This design was run with a modified .lib file in place of the original IHP SG13G2 PDK's. Gate delays, capacitances and power were changed (see the excerpt below), so these are not the results of the original IHP SG13G2. The PDK's .lef, .gds and wire RC files are unchanged.

==> src/rtl/powlib_lvlfifo.sv <==
// powlib_lvlfifo: first-word-fall-through FIFO with registered level flags
// (wrrdy, rdvld, afull, aempty all decoded from the next occupancy).
// Optional high-watermark output enabled by defining POWLIB_LVLFIFO_PEAK_EN.
module powlib_lvlfifo #(
  parameter int W    = 16,
  parameter int D    = 8,
  parameter int AFTH = D - 2,
  parameter int AETH = 2,
  parameter int EDBG = 0,
  parameter     ID   = "LVLFIFO",
  // powlib_clogb2(x) is ceil(log2(x)); declared here so the port list can use it
  localparam int WC  = $clog2(D + 1),
  localparam int WP  = $clog2(D)
) (
  input  logic          clk,
  input  logic          rst,
  input  logic [W-1:0]  wrdata,
  input  logic          wrvld,
  output logic          wrrdy,
  output logic [W-1:0]  rddata,
  output logic          rdvld,
  input  logic          rdrdy,
  input  logic          flush,
  output logic [WC-1:0] count,
`ifdef POWLIB_LVLFIFO_PEAK_EN
  output logic          afull,
  output logic          aempty,
  output logic [WC-1:0] peak,
  input  logic          peakclr
`else
  output logic          afull,
  output logic          aempty
`endif
);

  // Parameter sanity check at elaboration; stops the build when debug checks are enabled
  if (EDBG != 0 && (AFTH < 1 || AFTH > D || AETH < 0 || AETH > D - 1)) begin : g_param_chk
    $fatal(1, "%s: AFTH=%0d or AETH=%0d out of range for D=%0d", ID, AFTH, AETH, D);
  end

  logic [W-1:0]  mem [D];
  logic [WP-1:0] wrptr;
  logic [WP-1:0] rdptr;
  logic [WC-1:0] count_nxt;
  logic          wrinc;
  logic          rdinc;

  // Handshakes use only registered ready/valid, so no full- or empty-bypass exists
  assign wrinc  = wrvld & wrrdy;
  assign rdinc  = rdvld & rdrdy;
  assign rddata = mem[rdptr];

  function automatic logic [WP-1:0] ptr_inc(input logic [WP-1:0] p);
    return (p == WP'(D - 1)) ? '0 : p + WP'(1);
  endfunction

  // Next occupancy; flush overrides any transfer in the same cycle
  always_comb begin
    count_nxt = count;
    if (flush) begin
      count_nxt = '0;
    end else begin
      case ({wrinc, rdinc})
        2'b10:   count_nxt = count + WC'(1);
        2'b01:   count_nxt = count - WC'(1);
        default: count_nxt = count;
      endcase
    end
  end

  // Pointers, occupancy and level flags, all registered from next-count
  always_ff @(posedge clk or negedge rst) begin
    if (!rst) begin
      wrptr  <= '0;
      rdptr  <= '0;
      count  <= '0;
      wrrdy  <= 1'b1;
      rdvld  <= 1'b0;
      afull  <= 1'b0;
      aempty <= 1'b1;
    end else begin
      if (flush) begin
        wrptr <= '0;
        rdptr <= '0;
      end else begin
        if (wrinc) wrptr <= ptr_inc(wrptr);
        if (rdinc) rdptr <= ptr_inc(rdptr);
      end
      count  <= count_nxt;
      wrrdy  <= (count_nxt != WC'(D));
      rdvld  <= (count_nxt != '0);
      afull  <= (count_nxt >= WC'(AFTH));
      aempty <= (count_nxt <= WC'(AETH));
    end
  end

  // Storage array; not reset, contents beyond the valid window are don't-care
  always_ff @(posedge clk) begin
    if (wrinc && !flush) mem[wrptr] <= wrdata;
  end

`ifdef POWLIB_LVLFIFO_PEAK_EN
  // High-watermark; a clear reloads with the occupancy being entered this edge
  always_ff @(posedge clk or negedge rst) begin
    if (!rst) begin
      peak <= '0;
    end else if (peakclr) begin
      peak <= count_nxt;
    end else if (count_nxt > peak) begin
      peak <= count_nxt;
    end
  end
`endif

endmodule

==> config.mk <==
export PLATFORM = ihp-sg13g2
export DESIGN_NAME = powlib_lvlfifo
export DESIGN_NICKNAME = d
export VERILOG_FILES = /design/src/rtl/powlib_lvlfifo.sv
export SDC_FILE = /design/constraint.sdc
export NUM_CORES = 1
export LEC_CHECK = 0
export BUFFER_PORTS_ARGS = -buffer_cell sg13g2_buf_2
export CORE_MARGIN = 20
export CORE_UTILIZATION = 25
export DETAILED_ROUTE_END_ITERATION = 10
export GPL_ROUTABILITY_DRIVEN = 0
export LIB_FILES = /design/modified/sg13g2_stdcell_typ_1p20V_25C.lib
export SYNTH_ARGS = -nofsm -noshare
export SYNTH_HDL_FRONTEND = slang
export SYNTH_SLANG_ARGS = --single-unit
==> constraint.sdc <==
create_clock -name clk -period 1.4 [get_ports clk]
set_input_delay 0.07 -clock clk [delete_from_list [all_inputs] [get_ports clk]]
set_output_delay 0.07 -clock clk [all_outputs]
set_load 0.05 [all_outputs]
==> ihp-sg13g2_excerpts/config.mk <==
# From ihp-sg13g2/config.mk (excerpt)
# The design's config.mk overrides what is set with ?=.
export DONT_USE_CELLS += \
sg13g2_lgcp_1 \
sg13g2_sighold \
sg13g2_slgcp_1 \
sg13g2_dfrbp_2
export IO_PLACER_V ?= Metal2
export IO_PLACER_H ?= Metal3
export MIN_ROUTING_LAYER    ?= Metal2
export MAX_ROUTING_LAYER    ?= Metal5
==> ihp-sg13g2_excerpts/tech.lef <==
# From ihp-sg13g2/lef/sg13g2_tech.lef (excerpt)
LAYER Metal1
  TYPE ROUTING ;
  DIRECTION HORIZONTAL ;
  PITCH 0.42 ;
  WIDTH 0.16 ;
END Metal1
LAYER Metal2
  TYPE ROUTING ;
  DIRECTION VERTICAL ;
  PITCH 0.48 ;
  WIDTH 0.20 ;
END Metal2
LAYER Metal3
  TYPE ROUTING ;
  DIRECTION HORIZONTAL ;
  PITCH 0.42 ;
  WIDTH 0.20 ;
END Metal3
LAYER Metal4
  TYPE ROUTING ;
  DIRECTION VERTICAL ;
  PITCH 0.48 ;
  WIDTH 0.20 ;
END Metal4
LAYER Metal5
  TYPE ROUTING ;
  DIRECTION HORIZONTAL ;
  PITCH 0.42 ;
  WIDTH 0.20 ;
END Metal5
# From ihp-sg13g2/lef/sg13g2_stdcell.lef (excerpt)
SITE CoreSite
  CLASS CORE ;
  SIZE 0.48 BY 3.78 ;
END CoreSite
==> ihp-sg13g2_excerpts/setRC.tcl <==
# From ihp-sg13g2/setRC.tcl (excerpt)
# Resistance in kohm and capacitance in pF, per um of wire. Final timing uses extracted values instead.
set_layer_rc -layer Metal2 -resistance 2.53519E-03 -capacitance 1.69121E-04
set_layer_rc -layer Metal3 -resistance 1.54329E-03 -capacitance 1.82832E-04
set_layer_rc -layer Metal4 -resistance 6.31424E-04 -capacitance 1.66454E-04
set_layer_rc -layer Metal5 -resistance 6.84051E-04 -capacitance 8.57431E-05
set_wire_rc -signal -resistance 2.07259E-03 -capacitance 1.73072E-04
set_wire_rc -clock -resistance 2.48603E-03 -capacitance 1.44812E-04
==> ihp-sg13g2_excerpts/modified/cells.lib <==
/* modified .lib: these are not the original PDK's values */
/* An excerpt, not the whole library; the values are the modified ones that the flow read. Cells:
   for some kinds of gate, the type with the most total area after synthesis (run 1). Some cells of
   the worst setup path after synthesis (run 1) are included. Delay tables are given for some arcs
   of that path, cut to the rows and columns near its slews and loads. Where several tables fit an
   arc's edges, the slowest sets its delay; tables that set no delay on this path are left out.
   Further tables are examples, with their first few index points only. Other cells, attributes and
   tables are omitted. */
/* /design/modified/sg13g2_stdcell_typ_1p20V_25C.lib (modified) */
library (sg13g2_stdcell_typ_1p20V_25C) {
  delay_model : table_lookup;
  capacitive_load_unit (1,pf);
  leakage_power_unit : "1pW";
  time_unit : "1ns";
  voltage_unit : "1V";
  nom_voltage : 1.2;
  power_lut_template (POWER_7x7ds1) {
    variable_1 : input_transition_time;
    variable_2 : total_output_net_capacitance;
  }
  lu_table_template (TIMING_DELAY_7x7ds1) {
    variable_1 : input_net_transition;
    variable_2 : total_output_net_capacitance;
  }
  power_lut_template (passive_POWER_7x1ds1) {
    variable_1 : input_transition_time;
  }
  cell (sg13g2_a21oi_1) {
    area : 9.072;
    cell_leakage_power : 101.885;
    pin (Y) {
      direction : "output";
      function : "!((A1*A2)+B1)";
      timing () {
        related_pin : "A1";
        timing_sense : negative_unate;
        timing_type : combinational;
        cell_rise (TIMING_DELAY_7x7ds1) {
          index_1 ("0.0186, 0.0966, 0.174");
          index_2 ("0.001, 0.0234");
          values ( \
            "0.0440956, 0.167981", \
            "0.0682889, 0.198492", \
            "0.0815324, 0.224145" \
          );
        }
      }
    }
    pin (A1) {
      direction : "input";
      capacitance : 0.002381;
    }
    pin (A2) {
      direction : "input";
      capacitance : 0.0024091;
    }
    pin (B1) {
      direction : "input";
      capacitance : 0.00227385;
    }
  }
  cell (sg13g2_and2_1) {
    area : 9.072;
    cell_leakage_power : 141.738;
    pin (X) {
      direction : "output";
      function : "(A*B)";
      timing () {
        related_pin : "A";
        timing_sense : positive_unate;
        timing_type : combinational;
        cell_rise (TIMING_DELAY_7x7ds1) {
          index_1 ("0.0186, 0.0966");
          index_2 ("0.001, 0.0234");
          values ( \
            "0.0603307, 0.122925", \
            "0.0896234, 0.153103" \
          );
        }
      }
    }
    pin (A) {
      direction : "input";
      capacitance : 0.00195777;
    }
    pin (B) {
      direction : "input";
      capacitance : 0.00195281;
    }
  }
  cell (sg13g2_buf_1) {
    area : 7.2576;
    cell_leakage_power : 150.031;
    pin (X) {
      direction : "output";
      function : "A";
      timing () {
        related_pin : "A";
        timing_sense : positive_unate;
        timing_type : combinational;
        cell_rise (TIMING_DELAY_7x7ds1) {
          index_1 ("0.0966, 0.174, 0.3294");
          index_2 ("0.001, 0.0234");
          values ( \
            "0.0481251, 0.0865522", \
            "0.060197, 0.0990518", \
            "0.0770866, 0.117568" \
          );
        }
      }
      internal_power () {
        related_pin : "A";
        rise_power (POWER_7x7ds1) {
          index_1 ("0.0186, 0.0966, 0.174");
          index_2 ("0.001, 0.0234, 0.039");
          values ( \
            "0.00697159, 0.00747179, 0.00745895", \
            "0.00664052, 0.00705051, 0.00714421", \
            "0.00668687, 0.00698764, 0.00699815" \
          );
        }
      }
    }
    pin (A) {
      direction : "input";
      capacitance : 0.00239919;
    }
  }
  cell (sg13g2_dfrbpq_1) {
    area : 48.9888;
    cell_leakage_power : 719.828;
    pin (Q) {
      direction : "output";
      function : "IQ";
      timing () {
        related_pin : "CLK";
        timing_sense : non_unate;
        timing_type : rising_edge;
        cell_rise (TIMING_DELAY_7x7ds1) {
          index_1 ("0.0186, 0.0966");
          index_2 ("0.0234, 0.039, 0.0648");
          values ( \
            "0.150658, 0.180113, 0.228985", \
            "0.176597, 0.206131, 0.254759" \
          );
        }
      }
    }
    pin (CLK) {
      direction : "input";
      capacitance : 0.00268659;
      internal_power () {
        rise_power (passive_POWER_7x1ds1) {
          index_1 ("0.0186, 0.0966, 0.174");
          values ( \
            "0.0134771, 0.0130058, 0.013038" \
          );
        }
      }
    }
    pin (D) {
      direction : "input";
      capacitance : 0.00137703;
    }
    pin (RESET_B) {
      direction : "input";
      capacitance : 0.00493406;
    }
    ff (IQ,IQN) {
      clear : "RESET_B'";
      clocked_on : "CLK";
      next_state : "D";
    }
  }
  cell (sg13g2_inv_1) {
    area : 5.4432;
    cell_leakage_power : 86.3144;
    pin (Y) {
      direction : "output";
      function : "!(A)";
      timing () {
        related_pin : "A";
        timing_sense : negative_unate;
        timing_type : combinational;
        cell_rise (TIMING_DELAY_7x7ds1) {
          index_1 ("0.0186, 0.0966, 0.174");
          index_2 ("0.001, 0.0234, 0.039");
          values ( \
            "0.0148066, 0.0611258, 0.0922586", \
            "0.02868, 0.0917129, 0.124086", \
            "0.0356107, 0.115942, 0.152091" \
          );
        }
      }
    }
    pin (A) {
      direction : "input";
      capacitance : 0.0025807;
    }
  }
  cell (sg13g2_mux2_1) {
    area : 18.144;
    cell_leakage_power : 216.778;
    pin (X) {
      direction : "output";
      function : "(!S*A0)+(S*A1)";
      timing () {
        related_pin : "S";
        timing_sense : negative_unate;
        timing_type : combinational;
        when : "(A0 * !A1)";
        cell_rise (TIMING_DELAY_7x7ds1) {
          index_1 ("0.0186, 0.0966");
          index_2 ("0.001, 0.0234, 0.039");
          values ( \
            "0.0889827, 0.142299, 0.175935", \
            "0.114625, 0.168021, 0.201668" \
          );
        }
      }
      internal_power () {
        related_pin : "S";
        rise_power (POWER_7x7ds1) {
          index_1 ("0.0186, 0.0966, 0.174");
          index_2 ("0.001, 0.0234, 0.039");
          values ( \
            "0.0114367, 0.0119163, 0.0119509", \
            "0.0113216, 0.0117769, 0.0118505", \
            "0.0112823, 0.0116484, 0.011726" \
          );
        }
      }
    }
    pin (A0) {
      direction : "input";
      capacitance : 0.00225225;
    }
    pin (A1) {
      direction : "input";
      capacitance : 0.00233653;
    }
    pin (S) {
      direction : "input";
      capacitance : 0.00409075;
    }
  }
  cell (sg13g2_nand2_1) {
    area : 7.2576;
    cell_leakage_power : 78.8082;
    pin (Y) {
      direction : "output";
      function : "!(A*B)";
      timing () {
        related_pin : "A";
        timing_sense : negative_unate;
        timing_type : combinational;
        cell_fall (TIMING_DELAY_7x7ds1) {
          index_1 ("0.0186, 0.0966");
          index_2 ("0.001, 0.0234");
          values ( \
            "0.0313553, 0.129108", \
            "0.0550484, 0.172223" \
          );
        }
      }
    }
    pin (A) {
      direction : "input";
      capacitance : 0.00300137;
    }
    pin (B) {
      direction : "input";
      capacitance : 0.00309724;
    }
  }
  cell (sg13g2_nor2_1) {
    area : 7.2576;
    cell_leakage_power : 94.5328;
    pin (Y) {
      direction : "output";
      function : "!(A+B)";
    }
    pin (A) {
      direction : "input";
      capacitance : 0.00322312;
    }
    pin (B) {
      direction : "input";
      capacitance : 0.0030942;
    }
  }
  cell (sg13g2_nor4_1) {
    area : 10.8864;
    pin (Y) {
      direction : "output";
      function : "!(A+B+C+D)";
      timing () {
        related_pin : "B";
        timing_sense : negative_unate;
        timing_type : combinational;
        cell_rise (TIMING_DELAY_7x7ds1) {
          index_1 ("0.0186, 0.0966");
          index_2 ("0.001, 0.0234");
          values ( \
            "0.0965465, 0.3287", \
            "0.11835, 0.351573" \
          );
        }
      }
    }
    pin (A) {
      direction : "input";
      capacitance : 0.00316595;
    }
    pin (B) {
      direction : "input";
      capacitance : 0.00318318;
    }
    pin (C) {
      direction : "input";
      capacitance : 0.00315067;
    }
    pin (D) {
      direction : "input";
      capacitance : 0.00300255;
    }
  }
  cell (sg13g2_o21ai_1) {
    area : 9.072;
    cell_leakage_power : 125.374;
    pin (Y) {
      direction : "output";
      function : "!((A1+A2)*B1)";
      timing () {
        related_pin : "A1";
        timing_sense : negative_unate;
        timing_type : combinational;
        cell_rise (TIMING_DELAY_7x7ds1) {
          index_1 ("0.0186, 0.0966, 0.174");
          index_2 ("0.001, 0.0234");
          values ( \
            "0.0601573, 0.201264", \
            "0.0858135, 0.230429", \
            "0.102496, 0.255389" \
          );
        }
      }
    }
    pin (A1) {
      direction : "input";
      capacitance : 0.00279839;
    }
    pin (A2) {
      direction : "input";
      capacitance : 0.0027727;
    }
    pin (B1) {
      direction : "input";
      capacitance : 0.00266399;
    }
  }
  cell (sg13g2_or4_1) {
    area : 14.5152;
    cell_leakage_power : 141.484;
    pin (X) {
      direction : "output";
      function : "(A+B+C+D)";
      timing () {
        related_pin : "A";
        timing_sense : positive_unate;
        timing_type : combinational;
        cell_rise (TIMING_DELAY_7x7ds1) {
          index_1 ("0.0186, 0.0966");
          index_2 ("0.001, 0.0234");
          values ( \
            "0.0452585, 0.091918", \
            "0.0741221, 0.120679" \
          );
        }
      }
    }
    pin (A) {
      direction : "input";
      capacitance : 0.00263961;
    }
    pin (B) {
      direction : "input";
      capacitance : 0.00254709;
    }
    pin (C) {
      direction : "input";
      capacitance : 0.00251368;
    }
    pin (D) {
      direction : "input";
      capacitance : 0.00242994;
    }
  }
  cell (sg13g2_tiehi) {
    area : 7.2576;
    cell_leakage_power : 94.0671;
    pin (L_HI) {
      direction : "output";
      function : "1";
    }
  }
  cell (sg13g2_xnor2_1) {
    area : 14.5152;
    cell_leakage_power : 329.156;
    pin (Y) {
      direction : "output";
      function : "!(A^B)";
      timing () {
        related_pin : "A";
        timing_sense : non_unate;
        timing_type : combinational;
        cell_rise (TIMING_DELAY_7x7ds1) {
          index_1 ("0.0186, 0.0966, 0.174");
          index_2 ("0.001, 0.0234, 0.039");
          values ( \
            "0.0391652, 0.134219, 0.19897", \
            "0.0589952, 0.15738, 0.222393", \
            "0.071314, 0.177384, 0.242959" \
          );
        }
      }
    }
    pin (A) {
      direction : "input";
      capacitance : 0.00505961;
    }
    pin (B) {
      direction : "input";
      capacitance : 0.00457948;
    }
  }
}
The following results are with the modified .lib, not the original.
=== The excerpt's cells in the synthesized netlist (run 1) ===
{| class="wikitable"
|+ Instances and area
! library cell !! count !! total area (um^2)
|-
| dfrbpq_1 || 142 || 6956.4
|-
| mux2_1 || 146 || 2649.0
|-
| buf_1 || 33 || 239.5
|-
| xnor2_1 || 5 || 72.6
|-
| nor2_1 || 9 || 65.3
|-
| a21oi_1 || 5 || 45.4
|-
| nand2_1 || 6 || 43.5
|-
| or4_1 || 2 || 29.0
|-
| inv_1 || 5 || 27.2
|-
| o21ai_1 || 3 || 27.2
|-
| nor4_1 || 1 || 10.9
|-
| and2_1 || 1 || 9.1
|-
| tiehi || 1 || 7.3
|-
| types not in the excerpt (16) || 72 || 1752.7
|-
| all cells || 431 || 11935.1
|}

=== Cell delays on the worst setup path before layout (run 1) ===
Ideal clock, no wire load.

* Path kind: register to register
* Clock arrival at the launching flip-flop: 0.0000 ns

{| class="wikitable"
|+ Arc by arc
! library cell !! pins !! transitions !! slew at the input (ns) !! output load (pF) !! cell delay (ns) !! output arrival (ns)
|-
| dfrbpq_1 || CLK -> Q || rise -> rise || 0.0000 || 0.0524 || 0.1994 || 0.1994
|-
| buf_1 || A -> X || rise -> rise || 0.1492 || 0.0222 || 0.0930 || 0.2924
|-
| nand2_1 || A -> Y || rise -> fall || 0.0581 || 0.0055 || 0.0649 || 0.3573
|-
| nor4_1 || B -> Y || fall -> rise || 0.0655 || 0.0088 || 0.1903 || 0.5476
|-
| nor2b_1 || A -> Y || rise -> fall || 0.1832 || 0.0040 || 0.0602 || 0.6079
|-
| mux2_1 || S -> X || fall -> rise || 0.0427 || 0.0119 || 0.1228 || 0.7307
|-
| nand2_1 || A -> Y || rise -> fall || 0.0503 || 0.0014 || 0.0428 || 0.7735
|}

* Data arrival time: 0.7735 ns
* Data required time: 1.3175 ns
* Setup slack: 0.5440 ns

The following results are with the modified .lib, not the original.
==> flow_metrics.py, run 1 <==
metrics = {
    "final_layout": {
        "multiInputGateArea_um2": 4570,
        "n_antenna_cell": 0,
        "final-seq-area_um2": 6960,
        "layout-drive-gt1-share_pct": 18.0,
        "layout.nets": 681,
        "area_growth_pct": 25.5,
        "fillers": 2979,
    },
    "critical_path": {
        "required_ns": 1.33,
        "cp-startpoint": "rdptr[0]",
        "critPathSlowestCell": "mux4_1",
        "cpLargestDelayFamily": "buffers and inverters",
        "crit_arrival_ns": 1.03,
        "r2r_start": "wrrdy",
        "crit_top_cell": "buf_2",
        "endpoint_kind": "primary output",
        "max_stage_delay_ns": 0.23,
        "path_cells": "buf_2, buf_1, mux4_1, mux2_1, buf_2",
        "cp_num_buf_inv": 3,
        "cp_max_fo": 8,
        "crit_type": "flip-flop to primary output",
        "worst_setup_path_start_kind": "flip-flop",
    },
    "clock_tree": {
        "clk_pin_slew_worst_paths_ns": 0.01,
        "cts.htree.levels": 5,
        "clock_path_buffers": 3,
        "root_buffer": "buf_8",
        "cts_buffers": 49,
        "cts_tree": "built",
        "clk_latency_ns": 0.21,
        "clock_sinks": 142,
    },
    "detailed_routing": {
        "drt_iter0_drc": 114,
        "firstDrtPassIters": 4,
        "ant_nets": 0,
        "via_per_inst": 5.63,
        "wl_per_cell_um": 30.3,
        "route.detailed.drc": 0,
        "routed_wirelength_mm": 20.4,
        "vias": 3780,
    },
    "grt": {
        "grt_pass1_wl_mm": 31.7,
        "grt_usage_pct": 4.28,
        "grt.overflow.total": 0,
        "antenna_found_initial": 0,
        "grt_pass1_vias": 4366,
        "grt_max_degree": 17,
    },
    "timing": {
        "period_share_pct": 78.6,
        "slew_headroom_pct": 90.6,
        "grt_setup_unrepaired": "false",
        "max_slew.worst_pin.slew_ns": 0.235,
        "tns_ns": 0,
        "setup_viol": 0,
        "skew_ns": 0.0201,
        "finalHoldViolations": 0,
        "drv_fanout": 1,
        "min_period_ns": 1.10,
        "fmax_mhz": 909,
        "slew_viol_final": 0,
    },
    "die": {
        "nWellTaps": 0,
        "fp.dieH_um": 258,
        "rows": 57,
        "pin_count": 45,
        "dieArea_um2": 66800,
        "die_w_um": 258,
        "core-area_um2": 47000,
        "start_util_pct": 25.4,
    },
    "min_path": {
        "hold_start": "wrdata[0]",
        "min_path_type": "input port to flip-flop",
    },
    "yosys": {
        "synth_area_um2": 11900,
        "synth_area_per_cell_um2": 27.7,
        "synth_seq_cells": 142,
        "yosysTopAreaCellShare_pct": 58.3,
        "ys_seq_area_share_pct": 58.3,
        "synth_area_leaders": "dfrbpq_1, mux2_1, mux4_1, buf_1, buf_8",
        "yosysWarnings": 1,
        "syn_inst": 431,
        "synth_ff_type": "dfrbpq_1",
        "synth_top_area_cell": "dfrbpq_1",
        "synth.distinct_cells": 29,
    },
    "placement": {
        "dp_hpwl_mm": 14.5,
        "io_buffers": 44,
    },
    "power": {
        "finalPower_mw": 16.4,
        "irDropWorstVdd_mv": 9.55,
        "power_leakage_nw": 3330,
        "p_per_area_nw_per_um2": 1090,
    },
    "flow_run": {
        "cap_violations": 0,
    },
    "status": {
        "violations": "fanout limit",
        "status": "finished, violations left",
    },
}
-- cell usage after synthesis (2+ instances only) --
cell,instances
nor3_1,3
inv_1,5
nand2_1,6
nor2b_1,3
nor4_2,3
xnor2_1,5
xor2_1,4
dfrbpq_1,142
mux4_1,32
or2_1,2
or4_1,2
buf_8,4
buf_2,5
nand2b_1,2
nor2_1,9
nand2b_2,2
nand3_1,4
buf_1,33
nor3_2,4
mux2_1,146
a21oi_1,5
o21ai_1,3
-- per-stage QoR --
stage | setup WS [ns] | hold slack, ns | utilization (%) | instances | area, um^2
after floorplan | 0.544 | 0.136 | - | 558 | 12900
after global placement | 0.378 | 0.200 | 28.0 | 597 | 13200
after global routing | 0.231 | 0.000986 | 31.9 | 672 | 15000
final | 0.299 | 0.0262 | 31.9 | 672 | 15000
after detailed placement | 0.358 | 0.205 | 28.0 | 597 | 13200
after CTS | 0.254 | 0.00233 | 31.5 | 661 | 14800
-- worst register-to-register path, stage delays in order (launching register included) --
cell      delay, ns
dfrbpq_1       0.13
nor2b_2        0.15
nand2b_2       0.16
nor3_2         0.18
buf_1          0.16
mux2_1         0.15
-- sequential cells by signal, indices dropped and copies added, names as in the netlist --
| name | cells |
|---|---|
| mem | 128 |
| count | 4 |
| rdptr | 3 |
| wrptr | 3 |
| aempty | 1 |
| afull | 1 |
| rdvld | 1 |
| wrrdy | 1 |
-- power breakdown --
part / internal, mW / total [mW] / switching [mW]
clock: 4.35 / 5.84 / 1.49
sequential: 7.97 / 8.21 / 0.247
combinational: 1.36 / 2.31 / 0.944
total: 13.7 / 16.4 / 2.68
-- per-layer routing --
metal / vias up / part of all wire [%] / track usage, % / wire (um)
Metal5: - / 0 / 0 / 0
Metal4: 0 / 0.58 / 0 / 118
Metal3: 23 / 47 / 7.20 / 9590
Metal2: 1699 / 52 / 10.2 / 10700
Metal1: 2058 / - / - / -
-- what timing repair did --
item | CTS | global route
setup buffers | 0 | 0
resized for setup | 0 | 0
hold buffers | 1 | 11
hold endpoints to repair | 4 | 59
-- final timing paths --
| path | to | slack (ns) | depth (start not counted) |
|---|---|---|---|
| min in group asynchronous | afull | 0.21 | 2 |
| max reg2reg | mem[6][6] | 0.39 | 5 |
| max | rddata[2] | 0.30 | 5 |
| min | mem[6][0] | 0.03 | 2 |
| min reg2reg | mem[3][13] | 0.21 | 1 |
| max in group asynchronous | count[1] | 0.97 | 4 |
-- layout make-up --
| cell class | instances | share of cell area (%) |
|---|---|---|
| sequential | 142 | 46.4 |
| inverter | 5 | 0.182 |
| tie | 128 | 6.20 |
| timing repair buffer | 93 | 5.80 |
| clock buffer | 63 | 10.9 |
| multi-input combinational | 241 | 30.5 |
-- cells in the final DEF (no fill, tap or decap), types with 4 or more instances in the layout --
master         instances
tiehi                128
dlygate4sd3_1         12
buf_1                 34
dfrbpq_1             142
buf_16                16
a21oi_1                5
nand3_1                4
xor2_1                 4
xnor2_1                5
nor2_1                 9
buf_2                 61
nor3_2                 4
mux4_1                32
inv_1                  5
nand2_1                6
mux2_1               146
buf_8                 33
-- cell families (layout without fill, tap and decap cells) --
logic type,after synthesis,after routing,synth area share (%)
muxes,178,178,32.4
DFF,142,142,58.3
buffers and inverters,47,161,3.41
and+or+nand+nor,45,45,4.01
AOI/OAI and AO/OA,9,9,0.730
xor gates and xnor gates,9,9,1.09
other,1,128,0.0608
Note: power is estimated with default switching activity, not from simulation.
==> inputs of run 2 (changes only) <==
==> constraint.sdc (replaced) <==
create_clock -name clk -period 1.05 [get_ports clk]
set_input_delay 0.0525 -clock clk [delete_from_list [all_inputs] [get_ports clk]]
set_output_delay 0.0525 -clock clk [all_outputs]
set_load 0.05 [all_outputs]
The following results are with the modified .lib, not the original.
==> run 2 against run 1 <==
Against the previous run:
- the run still ends with fanout limit unresolved
- via count hardly changed
- total power is 33% higher
- first-iteration DRC count is 36% higher
- worst hold slack worse by 0.015 ns
- setup slack worse by 0.21 ns
- flip-flop and latch count stayed put
- non-clock buffer count is 9 higher
- combinational power is 34% higher
- final cell count is 1.3% higher
- sequential power is 34% higher
- largest cell class unchanged
==> flow_metrics.py, run 2 (same netlist as run 1, synthesis figures left out) <==
metrics = {
    "status": {
        "violations": "fanout limit",
        "status": "finished, violations left",
    },
    "critical_path": {
        "required_ns": 1.17,
        "cp-startpoint": "wrrdy",
        "r2r_start": "wrrdy",
        "endpoint_kind": "flip-flop",
        "crit_type": "flip-flop to flip-flop",
        "r2r_cells": 7,
        "crit_arrival_ns": 1.09,
        "r2r_end": "mem[5][13]",
        "worst_setup_path_start_kind": "flip-flop",
        "path_cells": "nor2b_2, nand2_2, buf_4, nor4_2, buf_8, buf_2, mux2_1",
        "cp_max_fo": 8,
        "critPathSlowestCell": "nor4_2",
        "max_stage_delay_ns": 0.20,
        "ff2ff_setup_slack_ns": 0.09,
    },
    "detailed_routing": {
        "via_per_inst": 5.55,
        "drt_iter0_drc": 155,
        "wl_per_cell_um": 30.4,
        "firstDrtPassIters": 4,
        "route.detailed.drc": 0,
        "routed_wirelength_mm": 20.7,
        "ant_nets": 0,
        "vias": 3779,
    },
    "flow_run": {
        "cap_violations": 0,
    },
    "clock_tree": {
        "cts.htree.levels": 5,
        "clk_latency_ns": 0.20,
        "root_buffer": "buf_8",
        "clock_sinks": 142,
        "clock_path_buffers": 3,
        "cts_tree": "built",
        "cts_buffers": 49,
        "clk_pin_slew_worst_paths_ns": 0.01,
    },
    "min_path": {
        "min_path_cells": 2,
        "min_path_type": "input port to flip-flop",
        "hold_start": "wrdata[3]",
        "whs_endpoint": "mem[0][3]",
    },
    "timing": {
        "slew_headroom_pct": 90.8,
        "timing.hold.ws_ns": 0.0115,
        "setup_viol": 0,
        "period_share_pct": 91.9,
        "skew_ns": 0.00539,
        "max_slew.worst_pin.slew_ns": 0.230,
        "slew_viol_final": 0,
        "tns_ns": 0,
        "finalHoldViolations": 0,
        "drv_fanout": 1,
        "min_period_ns": 0.965,
        "fmax_mhz": 1040,
    },
    "grt": {
        "grt_pass1_vias": 4336,
        "grt_pass1_wl_mm": 31.7,
        "antenna_found_initial": 0,
        "grt_max_degree": 17,
        "grt.overflow.total": 0,
        "grt_usage_pct": 4.29,
    },
    "placement": {
        "placed_cell_area_um2": 13300,
        "io_buffers": 44,
        "dp_hpwl_mm": 14.8,
    },
    "final_layout": {
        "area_growth_pct": 26.6,
        "top_regs": "mem x128, count x4",
        "layout_common_cells": "mux2_1, dfrbpq_1, tiehi",
        "final_area_um2": 15100,
        "fillers": 2950,
        "final_common_cell": "mux2_1",
        "largest_register_ffs": 128,
        "layout.nets": 690,
        "layout-drive-gt1-share_pct": 20.1,
        "n_antenna_cell": 0,
        "largest-register": "mem",
    },
    "power": {
        "irDropWorstVdd_mv": 12.5,
        "power_leakage_nw": 3320,
        "p_per_area_nw_per_um2": 1450,
    },
    "die": {
        "rows": 57,
        "fp.dieH_um": 258,
        "pin_count": 45,
        "core-area_um2": 47000,
        "start_util_pct": 25.4,
        "dieArea_um2": 66800,
        "die_w_um": 258,
        "nWellTaps": 0,
    },
}
==> run 2: cell types whose count changed in the layout (fill, tap and decap cells not counted), sizes merged <==
| cell | change |
|---|---|
| buf | +9 |
==> run 2: layout make-up <==
type | count | area, um^2 | area share (%)
Sequential cell | 142 | 6960 | 46.1
Clock buffer | 63 | 1630 | 10.8
Multi-Input combinational cell | 241 | 4570 | 30.2
Timing Repair Buffer | 102 | 998 | 6.61
Inverter | 5 | 27.2 | 0.180
Tie cell | 128 | 929 | 6.15
==> run 2: critical path: cells and delay by family, from the launching register on <==
family | cells | cell delay, ns
flip-flops | 1 | 0.13
multiplexers | 1 | 0.12
buffers and inverters | 3 | 0.20
AND/OR/NAND/NOR | 3 | 0.43
==> run 2: how the worst max path moves through the flow <==
stage	cells after the start	slack [ns]	endpoint
6_report	7	0.09	mem[5][13]
5_1_grt	7	-0.002	mem[5][11]
4_1_cts	5	0.01	rddata[4]
3_5_place_dp	6	0.07	mem[5][12]
3_3_place_gp	7	0.1	mem[5][12]
2_1_floorplan	6	0.19	rdvld
==> run 2: power by group <==
part           internal (mW)  switching [mW]  total [mW]
Sequential              10.6           0.350        11.0
Combinational           1.83            1.26        3.09
Clock                   5.80            1.97        7.77
==> run 2: stage by stage <==
step           util (%)  std cells  setup WS (ns)  power, mW
2_1_floorplan         -        558          0.194       13.4
3_3_place_gp       28.2        604         0.0952       14.1
3_5_place_dp       28.2        604         0.0664       14.1
4_1_cts            32.1        678         0.0113       22.0
5_1_grt            32.2        681       -0.00210       22.5
6_report           32.2        681         0.0852       21.8
==> run 2: what timing repair did <==
action | in CTS | in global routing
hold buffers | 11 | 1
endpoints found under the setup margin | 0 | 7
resized for setup | 0 | 1
setup buffers | 0 | 2
hold endpoints to repair | 50 | 3
==> run 2: layer usage <==
metal   wire length (um)  GRT usage [%]
Metal2             10600           9.67
Metal3              9950           7.66
Metal4                72              0
Metal5                 0              0
==> inputs of run 3 (changes only) <==
--- a/config.mk
+++ b/config.mk
@@ -11,6 +11,7 @@
 export DETAILED_ROUTE_END_ITERATION = 10
 export GPL_ROUTABILITY_DRIVEN = 0
 export LIB_FILES = /design/modified/sg13g2_stdcell_typ_1p20V_25C.lib
+export REMOVE_ABC_BUFFERS = 1
 export SYNTH_ARGS = -nofsm -noshare
 export SYNTH_HDL_FRONTEND = slang
 export SYNTH_SLANG_ARGS = --single-unit
The following results are with the modified .lib, not the original.
==> run 3 against run 2 <==
Against the previous run:
- the run still ends with fanout limit unresolved
- count of clock-buffer cells in the layout did not move
- final area barely moved
- clock power about the same
- fmax shrank 0.90%
- setup slack worse by 0.0088 ns
- sequential share of layout area hardly changed
- register-to-register slack better by 0.03 ns
- combinational power about the same
- critical path type is now flip-flop to primary output
- critical endpoint is now rddata[0]
- highest routed layer unchanged
==> flow_metrics.py, run 3 (same netlist as run 1, synthesis figures left out) <==
metrics = {
    "power": {
        "finalPower_mw": 21.8,
        "power_leakage_nw": 3320,
        "switchingPower_mw": 3.57,
        "irDropWorstVdd_mv": 16.4,
        "power_frac_clock_pct": 35.7,
        "p_int_mw": 18.2,
        "comb_power_share_pct": 14.1,
        "p_sw_share_pct": 16.4,
        "p_per_area_nw_per_um2": 1440,
        "seqPwrFrac_pct": 50.2,
    },
    "timing": {
        "period_share_pct": 92.7,
        "timing.hold.ws_ns": 0.0156,
        "drv_fanout": 1,
        "setup_viol": 0,
        "grt_setup_unrepaired": "false",
        "finalHoldViolations": 0,
        "slew_headroom_pct": 90.4,
        "fmax_mhz": 1030,
        "skew_ns": 0.00528,
        "slew_viol_final": 0,
        "min_period_ns": 0.974,
        "max_slew.worst_pin.slew_ns": 0.240,
    },
    "clock_tree": {
        "clk_latency_ns": 0.20,
        "root_buffer": "buf_8",
        "cts.repair.resized": 0,
        "clock_sinks": 142,
        "cts_tree": "built",
        "cts_buffers": 49,
        "cts.htree.levels": 5,
        "clk_pin_slew_worst_paths_ns": 0.01,
        "clock_path_buffers": 3,
    },
    "grt": {
        "antenna_found_initial": 0,
        "grt.overflow.total": 0,
        "grt_max_degree": 17,
        "grt_pass1_wl_mm": 31.0,
        "grt_usage_pct": 4.19,
        "grt_pass1_vias": 4379,
    },
    "die": {
        "nWellTaps": 0,
        "start_util_pct": 25.4,
        "die_w_um": 258,
        "pin_count": 45,
        "dieArea_um2": 66800,
        "core-area_um2": 47000,
        "fp.dieH_um": 258,
        "rows": 57,
    },
    "critical_path": {
        "required_ns": 1.00,
        "path_cells": "buf_1, mux4_1, mux2_1, buf_2",
        "crit_arrival_ns": 0.92,
        "max_stage_delay_ns": 0.20,
        "endpoint_kind": "primary output",
        "cp_max_fo": 7,
        "worst_setup_path_start_kind": "flip-flop",
        "critPathSlowestCell": "mux4_1",
        "crit_type": "flip-flop to primary output",
    },
    "final_layout": {
        "layout.nets": 687,
        "utilization_pct": 32.2,
        "final_cells": 678,
        "final-seq-area_um2": 6960,
        "layout_common_cells": "mux2_1, dfrbpq_1, tiehi",
        "final_common_cell": "mux2_1",
        "multiInputGateArea_um2": 4570,
        "largest_register_ffs": 128,
        "largest-register": "mem",
        "n_antenna_cell": 0,
        "final_area_um2": 15100,
        "fillers": 2950,
        "area_growth_pct": 26.6,
        "top_regs": "mem x128, count x4",
        "layout-drive-gt1-share_pct": 19.3,
    },
    "detailed_routing": {
        "wl_per_cell_um": 29.5,
        "route.detailed.drc": 0,
        "routed_wirelength_mm": 20.0,
        "firstDrtPassIters": 4,
        "vias": 3718,
        "drt_iter0_drc": 114,
        "ant_nets": 0,
        "via_per_inst": 5.48,
    },
    "placement": {
        "dp_hpwl_mm": 14.4,
        "placed_cell_area_um2": 13300,
        "io_buffers": 44,
        "placed_cells": 601,
    },
    "flow_run": {
        "cap_violations": 0,
    },
    "status": {
        "violations": "fanout limit",
        "status": "finished, violations left",
    },
    "min_path": {
        "min_path_type": "input port to flip-flop",
    },
}
-- run 3: cell count changes in the layout (fill, tap and decap cells not counted), sizes merged --
cell	change
buf	-3
-- run 3: power groups by stage --
| stage | Combinational [mW] | Clock, mW | Sequential [mW] |
|---|---|---|---|
| after floorplan | 2.28 | 0 | 11.0 |
| after global placement | 3.07 | 0 | 11.0 |
| after detailed placement | 3.08 | 0 | 11.0 |
| after CTS | 3.13 | 7.85 | 11.0 |
| after global routing | 3.30 | 8.14 | 11.0 |
| final | 3.08 | 7.79 | 11.0 |
-- run 3: final timing paths --
check | startpoint | end | slack (ns) | cells after the start
setup / recovery | rdptr[0] | rddata[0] | 0.08 | 4
setup reg to reg | wrrdy | mem[6][11] | 0.12 | 6
hold reg to reg | mem[5][14] | mem[5][14] | 0.21 | 1
min in group asynchronous | rst | rdvld | 0.20 | 2
hold / removal | wrdata[9] | mem[3][9] | 0.02 | 2
max in group asynchronous | rst | wrptr[1] | 0.69 | 3
-- run 3: through the flow --
step / setup TNS [ns] / setup slack (ns)
final: 0 / 0.0764
after global routing: 0 / 0.00870
after CTS: 0 / 0.0418
after detailed placement: 0 / 0.0931
after global placement: 0 / 0.127
after floorplan: -1.51 / -0.0758
-- run 3: timing repair --
action | 4_1_cts | 5_1_grt
setup buffers | 0 | 2
endpoints found under the hold margin | 52 | 2
setup endpoints to repair | 0 | 4
hold buffers | 11 | 1
-- run 3: area by class of cell --
type                       instances  area share (%)
sequential                       142            46.1
multi-input combinational        241            30.2
clock buffer                      63            10.8
timing repair buffer              99            6.59
tie                              128            6.15
inverter                           5           0.180
-- run 3: per-layer routing --
metal   global-route usage [%]  wire length (um)  up-vias
Metal1                       -                 -     2073
Metal2                    9.45             10300     1641
Metal3                    7.49              9760        4
Metal4                       0                18        0
Metal5                       0                 0        -
-- run 3: critical path, delay by kind of cell (launching register included) --
kind     cells  cell delay, ns
mux          2            0.31
buf+inv      2            0.22
flops        1            0.19
